--- config.mk ---
export PLATFORM = ihp-sg13g2
export DESIGN_NAME = apu_frame_sequencer
export DESIGN_NICKNAME = d
export VERILOG_FILES = /design/src/rtl/apu_pkg.sv /design/src/rtl/apu_prescaler.sv /design/src/rtl/apu_frame_sequencer.sv
export SDC_FILE = /design/constraint.sdc
export NUM_CORES = 1
export LEC_CHECK = 0
export ABC_AREA = 0
export BUFFER_PORTS_ARGS = -buffer_cell sg13g2_buf_1
export CAP_MARGIN = 5
export CORE_AREA = 20 20 83 86
export CTS_BUF_LIST = sg13g2_buf_4 sg13g2_buf_8
export CTS_CLUSTER_SIZE = 8
export DETAILED_ROUTE_END_ITERATION = 6
export DIE_AREA = 0 0 103 106
export PLACE_DENSITY = 0.69
export REMOVE_ABC_BUFFERS = 1
export SLEW_MARGIN = 20
export SYNTH_ARGS = -nofsm -noshare
export SYNTH_HDL_FRONTEND = slang
export SYNTH_SLANG_ARGS = --single-unit
--- constraint.sdc ---
create_clock -name clk -period 1.2 [get_ports clk]
set_input_delay 0.06 -clock clk [delete_from_list [all_inputs] [get_ports clk]]
set_output_delay 0.06 -clock clk [all_outputs]
set_load 0.05 [all_outputs]
--- src/rtl/apu_pkg.sv ---
`default_nettype none
// ============================================================================
//  Package     : apu_pkg
//  Description : Shared APU types, frame-sequencer step masks and tick decode.
//  Revision    : 1.0
// ============================================================================
package apu_pkg;

    typedef logic [2:0] fs_step_t;

    typedef struct packed {
        logic length;
        logic sweep;
        logic envelope;
    } fs_ticks_t;

    localparam logic [7:0] FS_LENGTH_MASK   = 8'b0101_0101;
    localparam logic [7:0] FS_SWEEP_MASK    = 8'b0100_0100;
    localparam logic [7:0] FS_ENVELOPE_MASK = 8'b1000_0000;
    localparam int         GB_FRAME_DIV     = 8192;

    // Sweep and envelope are additionally qualified by their channel gates.
    function automatic fs_ticks_t fs_decode(input fs_step_t s,
                                            input logic     sweep_en,
                                            input logic     env_en);
        fs_ticks_t t;
        t.length   = FS_LENGTH_MASK[s];
        t.sweep    = FS_SWEEP_MASK[s] & sweep_en;
        t.envelope = FS_ENVELOPE_MASK[s] & env_en;
        return t;
    endfunction

endpackage
`default_nettype wire

--- src/rtl/apu_prescaler.sv ---
`default_nettype none
// ============================================================================
//  Module      : apu_prescaler
//  Description : Modulo-CLK_DIV counter emitting a one-cycle strobe on wrap.
//  Revision    : 1.0
// ============================================================================
module apu_prescaler
    import apu_pkg::*;
#(
    parameter int CLK_DIV   = GB_FRAME_DIV,
    parameter int DIV_WIDTH = 13
) (
    input  logic clk,
    input  logic reset,
    input  logic enable,
    input  logic clear,
    output logic strobe
);

    localparam logic [DIV_WIDTH-1:0] CNT_LAST = DIV_WIDTH'(CLK_DIV - 1);

    logic [DIV_WIDTH-1:0] div_cnt_q;
    logic [DIV_WIDTH-1:0] div_cnt_d;
    logic                 at_last;

    assign at_last = (div_cnt_q == CNT_LAST);
    assign strobe  = at_last && enable && !clear;

    always_comb begin
        div_cnt_d = div_cnt_q;
        if (clear || !enable || at_last) begin
            div_cnt_d = '0;
        end else begin
            div_cnt_d = div_cnt_q + 1'b1;
        end
    end

    always_ff @(posedge clk or negedge reset) begin
        if (!reset) begin
            div_cnt_q <= '0;
        end else begin
            div_cnt_q <= div_cnt_d;
        end
    end

endmodule
`default_nettype wire

--- src/rtl/apu_frame_sequencer.sv ---
`default_nettype none
// ============================================================================
//  Module      : apu_frame_sequencer
//  Description : 512 Hz 8-step frame sequencer issuing length/sweep/envelope ticks.
//  Revision    : 1.0
// ============================================================================
module apu_frame_sequencer
    import apu_pkg::*;
#(
    parameter int CLK_DIV   = GB_FRAME_DIV,
    parameter int DIV_WIDTH = 13
) (
    input  logic       clk,
    input  logic       reset,
    input  logic       enable,
    input  logic       restart,
    input  logic       sweep_enable,
    input  logic       envelope_enable,
    output logic       length_tick,
    output logic       sweep_tick,
    output logic       envelope_tick,
    output logic [2:0] step,
    output logic       active
);

    logic      strobe;
    fs_step_t  step_q, step_d;
    fs_ticks_t ticks_q, ticks_d;
    logic      active_q, active_d;

    apu_prescaler #(
        .CLK_DIV   (CLK_DIV),
        .DIV_WIDTH (DIV_WIDTH)
    ) u_prescaler (
        .clk    (clk),
        .reset  (reset),
        .enable (enable),
        .clear  (restart),
        .strobe (strobe)
    );

    // Ticks come from the step being left, so they trail the strobe by one cycle.
    always_comb begin
        step_d   = step_q;
        ticks_d  = '0;
        active_d = enable && !restart;
        if (restart || !enable) begin
            step_d = '0;
        end else if (strobe) begin
            step_d  = step_q + 3'd1;
            ticks_d = fs_decode(step_q, sweep_enable, envelope_enable);
        end
    end

    always_ff @(posedge clk or negedge reset) begin
        if (!reset) begin
            step_q   <= '0;
            ticks_q  <= '0;
            active_q <= 1'b0;
        end else begin
            step_q   <= step_d;
            ticks_q  <= ticks_d;
            active_q <= active_d;
        end
    end

    assign length_tick   = ticks_q.length;
    assign sweep_tick    = ticks_q.sweep;
    assign envelope_tick = ticks_q.envelope;
    assign step          = step_q;
    assign active        = active_q;

endmodule
`default_nettype wire
==> results.txt, run 1 <==
crit path DAT -> 1.15 ns
Synth Instances -> 104
CTS buffer count -> 5
share of layout cells above drive strength 1 -> 7.87%
routed wire length -> 2.91 mm
ANT cells -> 0
DR WL/cell -> 22.9 um
Longest Clk Path Bufs -> 2
Final Setup Violations -> 0
worst skew pair latency -> 0.19 ns
Hold Path Class -> primary input to flop
vias in the first global route -> 756
Final WS setup -> 0.0950 ns
synthesis-to-finish area growth -> 11.2%
crit share post-route -> 92.1%
Synth cell types -> 24
setup TNS -> 0 ns
Ports -> 13
Setup Skew -> 0.00612 ns
most frequent cells in the layout -> 22 x buf_1, 20 x dfrbpq_1, 13 x nor2_1
Synth Register Bits -> 20
worst rel slew slack -> 90.9%
Critical-path top delay cell -> dfrbpq_1
maximum VDD drop -> 0.00218 V
delay-heaviest family, CP -> simple AND/OR/NAND/NOR gates
Via density -> 6.72
Max Slew Vio Count -> 0
f_max -> 0.905 GHz
GRT Util Overall -> 4.22%
WL Metal3 -> 1.17 mm
Remaining DRCs -> 0
antenna violations before repair -> 0
cells along the critical path -> nand4_1, buf_1, buf_1, or2_2, nor4_2
Setup CP Type -> flop to flop
PwrDens -> 599 nW/um2
DP HPWL -> 2.26 mm
max-fanout violation count -> 0
Initial Util -> 48.9%
Crit path top cell by count -> buf_1
Synth area leader -> dfrbpq_1
Mean Syn Cell Area -> 17.8 um2
core area -> 3770 um2
routed vias -> 854
CTS tree -> done
DRT Pass-1 Iters -> 4
first-pass GRT wire length -> 4.81 mm
Leak -> 116 nW
commonest non-fill, non-tap cell in the layout -> buf_1
Fin. Hold Viols -> 0
Reg clk slew, reported paths -> 0.04 ns
Filler Cell Count -> 202
status -> finished, final reports clean
Metal2 wire length -> 1.60 mm
top cell type's share of synthesized area -> 53.0%
die height -> 106 um
worst slew pin tran -> 0.227 ns
slowest stage delay, CP -> 0.24 ns
grt ovf -> 0
Rows -> 16
htree depth -> 2
register area share after synthesis -> 53.0%
Max FO, Critical Path -> 8
antenna-violating nets left -> 0
CP Capture Type -> flop
GPL Wtd Cong -> 0.493
Die Wd -> 103 um
synthesized area -> 1850 um2
Initial DRC Count -> 57
die area -> 10900 um2
nets@finish -> 135
synth top area cells -> dfrbpq_1 53%, mux2_1 6.9%, nor2_1 5.1%, nand4_1 4.1%, nor4_1 2.9%
# Max-Cap Violations -> 0
Yosys Warn Count -> 1
Setup Fix Bufs, Post-CTS -> 0
Setup Slack @ Placement -> 0.130 ns
Final min period -> 1.10 ns
CTS sink cnt -> 20
worst path required time -> 1.25 ns
Metal4 WL -> 131 um
port bufs -> 12
tap cells -> 0
CP Launch Type -> flop
Worst Path Buf+Inv -> 2
Root Buffer -> buf_4
largest net degree at the start of global routing -> 9
Yosys cell counts, drive strengths merged:
cell	number
dfrbpq	20
nor2	13
inv	7
mux2	7
nand4	7
nor4	7
nor3	6
nand3	5
a21oi	4
and2	4
buf	4
nand2	4
o21ai	4
nand3b	2
or3	2
xnor2	2
xor2	2
and4	1
nand2b	1
or2	1
or4	1
final timing paths:
kind                                               startpoint                            endpoint  slack, ns  cells after the start
max                        u_prescaler.div_cnt_q[0]$_DFF_PN0_                sweep_tick$_DFF_PN0_        0.1                      5
min                                              sweep_enable                sweep_tick$_DFF_PN0_       0.04                      3
max reg2reg                u_prescaler.div_cnt_q[0]$_DFF_PN0_                sweep_tick$_DFF_PN0_        0.1                      5
min reg2reg                               step[2]$_DFFE_PN0P_             envelope_tick$_DFF_PN0_       0.34                      2
max in group asynchronous                               reset  u_prescaler.div_cnt_q[6]$_DFF_PN0_       0.76                      2
min in group asynchronous                               reset  u_prescaler.div_cnt_q[9]$_DFF_PN0_       0.14                      1
flip-flops by register name, summed over array words and instances, names as in the netlist:
signal	count
u_prescaler.div_cnt_q	13
step	3
active	1
envelope_tick	1
length_tick	1
sweep_tick	1
where the power goes:
part / switching, mW / internal (mW) / total [mW]
Clock: 0.139 / 0.153 / 0.292
Combinational: 0.0225 / 0.00879 / 0.0313
Sequential: 0.00284 / 0.905 / 0.908
Total: 0.165 / 1.07 / 1.23
tightest hold or removal path, stage by stage:
cell     delay (ns)
buf_1          0.05
nand2_1        0.05
nor4_2         0.04
logic make-up (layout without fill, tap and decap cells):
family                    Yosys count  in the layout  synth area share [%]
DFF                                20             20                  53.0
buffers and inverters              11             34                  4.03
xor gates and xnor gates            4              4                  3.14
muxes                               7              7                  6.88
AOI/OAI and AO/OA                   8              8                  3.93
and+or+nand+nor                    54             54                  29.0
cell type report:
type | instances | area (um2) | area share [%]
Inverter | 7 | 38.1 | 1.86
Clock buffer | 5 | 72.6 | 3.53
Timing Repair Buffer | 22 | 160 | 7.77
Sequential cell | 20 | 980 | 47.7
Multi-Input combinational cell | 73 | 804 | 39.1
timing repair:
action | 4_1_cts | 5_1_grt
gates resized for setup | 0 | 1
hold buffers | 0 | 0
setup endpoints to repair | 0 | 2
per-stage QoR:
| stage | total power [mW] | util [%] | hold WS, ns | instances | cell area, um2 |
|---|---|---|---|---|---|
| after detailed placement | 0.949 | 52.2 | 0.233 | 122 | 1970 |
| after floorplan | 0.931 | - | 0.157 | 100 | 1810 |
| final | 1.23 | 54.4 | 0.0437 | 127 | 2050 |
| after global routing | 1.27 | 54.4 | 0.0341 | 127 | 2050 |
| after CTS | 1.24 | 54.1 | 0.0381 | 127 | 2040 |
| after global placement | 0.949 | 52.2 | 0.233 | 122 | 1970 |
layer usage:
metal | vias up | share of wire [%] | track usage [%]
Metal3 | 34 | 40 | 5.33
Metal1 | 435 | - | -
Metal5 | - | 0 | 0
Metal4 | 0 | 4.5 | 0
Metal2 | 385 | 55 | 12.7
(Power assumes the default switching activity.)
==> run 2, diff against run 1 <==
--- a/config.mk
+++ b/config.mk
@@ -8,12 +8,14 @@
 export ABC_AREA = 0
 export BUFFER_PORTS_ARGS = -buffer_cell sg13g2_buf_1
 export CAP_MARGIN = 5
-export CORE_AREA = 20 20 83 86
+export CELL_PAD_IN_SITES_DETAIL_PLACEMENT = 1
+export CELL_PAD_IN_SITES_GLOBAL_PLACEMENT = 1
+export CORE_MARGIN = 20
+export CORE_UTILIZATION = 47
 export CTS_BUF_LIST = sg13g2_buf_4 sg13g2_buf_8
 export CTS_CLUSTER_SIZE = 8
 export DETAILED_ROUTE_END_ITERATION = 6
-export DIE_AREA = 0 0 103 106
-export PLACE_DENSITY = 0.69
+export PLACE_DENSITY_LB_ADDON = 0.1
 export REMOVE_ABC_BUFFERS = 1
 export SLEW_MARGIN = 20
 export SYNTH_ARGS = -nofsm -noshare
==> run 2 against run 1 <==
Effect of this change:
- clock power shrank 1%
- critical path depth is the same
- largest power group unchanged
- critical endpoint is now u_prescaler.div_cnt_q[11]$_DFF_PN0_
- cell count is the same
- routed wire length grew 8.4%
- register-to-register slack is essentially flat
==> results.txt, run 2 (synthesis results as in run 1) <==
Setup Skew -> 0.00495 ns
DRT Pass-1 Iters -> 4
tap cells -> 0
largest net degree at the start of global routing -> 9
GRT Util Overall -> 4.62%
# Max-Cap Violations -> 0
Root Buffer -> buf_4
port bufs -> 12
RSZ-0062 raised after global routing -> no
cell area after layout -> 2050 um2
Filler Cell Count -> 228
dpl cell area -> 1970 um2
Leak -> 88.3 nW
status -> finished, final reports clean
Crit path top cell by count -> buf_1
setup TNS -> 0 ns
crit path DAT -> 1.16 ns
slowest stage delay, CP -> 0.24 ns
Initial DRC Count -> 97
routed vias -> 815
Critical-path top delay cell -> dfrbpq_1
die height -> 103 um
crit share post-route -> 90.9%
synthesis-to-finish area growth -> 11.2%
maximum VDD drop -> 0.00360 V
CTS tree -> done
Final Setup Violations -> 0
htree depth -> 2
Remaining DRCs -> 0
routed wire length -> 3.15 mm
core area -> 3540 um2
Rows -> 15
CP Launch Type -> flop
vias in the first global route -> 855
Util after Layout -> 58.1%
GR Util Metal2 -> 12.0%
Die Wd -> 103 um
worst skew pair latency -> 0.18 ns
Largest Register -> u_prescaler.div_cnt_q
Reg clk slew, reported paths -> 0.04 ns
worst path required time -> 1.27 ns
Initial Util -> 52.2%
Metal3 usage -> 7.12%
worst rel slew slack -> 90.6%
ANT cells -> 0
PwrDens -> 598 nW/um2
CP Capture Type -> flop
first-pass GRT wire length -> 5.35 mm
Clock power frac -> 23.5%
Int Pwr -> 1.07 mW
max FFs per register -> 13
DR WL/cell -> 24.8 um
grt ovf -> 0
Via density -> 6.42
Fin. Hold Viols -> 0
combinational group share of total power -> 2.6%
antenna violations before repair -> 0
worst slew pin tran -> 0.236 ns
hold slack -> 0.0504 ns
Final min period -> 1.09 ns
Hold Path Class -> primary input to flop
share of layout cells above drive strength 1 -> 7.87%
most frequent cells in the layout -> 22 x buf_1, 20 x dfrbpq_1, 13 x nor2_1
Setup CP Type -> flop to flop
cells along the critical path -> nand4_1, buf_1, buf_1, nor3_1, mux2_1
GPL Wtd Cong -> 0.504
f_max -> 0.917 GHz
Ports -> 13
busiest grt layer -> Metal2
Longest Clk Path Bufs -> 2
CTS buffer count -> 5
Metal4 GRT Util -> 0%
antenna-violating nets left -> 0
sw frac -> 13.2%
sequential share of power -> 73.9%
Max FO, Critical Path -> 8
overall power -> 1.23 mW
max-fanout violation count -> 0
DP HPWL -> 2.48 mm
CTS sink cnt -> 20
die area -> 10500 um2
nets@finish -> 135
Psw -> 162 uW
Max Slew Vio Count -> 0
commonest non-fill, non-tap cell in the layout -> buf_1
Hold-fix buffers, CTS -> 0
run 2: cell counts in the layout (fill, tap and decap cells not counted):
No cell type changed its count.
run 2: power groups by stage:
stage / Combinational, mW / Sequential [mW] / Clock (mW)
floorplan: 0.0101 / 0.921 / 0
finish: 0.0324 / 0.908 / 0.288
global route: 0.0364 / 0.907 / 0.324
detailed placement: 0.0330 / 0.918 / 0
global placement: 0.0322 / 0.918 / 0
CTS: 0.0331 / 0.907 / 0.299
run 2: critical path: cells and delay by family, from the launching register on:
family	cells	cell delay, ns
buf+inv	2	0.29
simple gates	2	0.27
flops	1	0.24
mux	1	0.19
run 2: repair_timing:
item	in CTS	in global routing
resized for setup	0	1
setup endpoints to repair	0	2
setup buffers	0	0
run 2: path summary, 6_finish.rpt:
kind                       cells past startpoint                                from  slack [ns]                                  end
max in group asynchronous                      2                               reset        0.75   u_prescaler.div_cnt_q[6]$_DFF_PN0_
min in group asynchronous                      1                               reset        0.15   u_prescaler.div_cnt_q[9]$_DFF_PN0_
max reg2reg                                    5  u_prescaler.div_cnt_q[0]$_DFF_PN0_        0.11  u_prescaler.div_cnt_q[11]$_DFF_PN0_
min reg2reg                                    1  u_prescaler.div_cnt_q[0]$_DFF_PN0_        0.33   u_prescaler.div_cnt_q[0]$_DFF_PN0_
min                                            3                        sweep_enable        0.05                 sweep_tick$_DFF_PN0_
max                                            5  u_prescaler.div_cnt_q[0]$_DFF_PN0_        0.11  u_prescaler.div_cnt_q[11]$_DFF_PN0_
run 2: per-stage QoR:
stage	setup WS, ns	std cells
floorplan	-0.00424	100
global placement	0.149	122
detailed placement	0.108	122
CTS	0.0997	127
global route	0.00503	127
finish	0.109	127
run 2: layer usage:
metal,share of wire (%),routed length (um),up-vias
Metal4,0.79,25,0
Metal2,54,1720,375
Metal5,0,0,-
Metal1,-,-,434
Metal3,45,1410,6
run 2: cell type report:
type / instances / area (um2) / area share (%)
Clock buffer: 5 / 72.6 / 3.53
Sequential cell: 20 / 980 / 47.7
Timing Repair Buffer: 22 / 160 / 7.77
Inverter: 7 / 38.1 / 1.86
Multi-Input combinational cell: 73 / 804 / 39.1
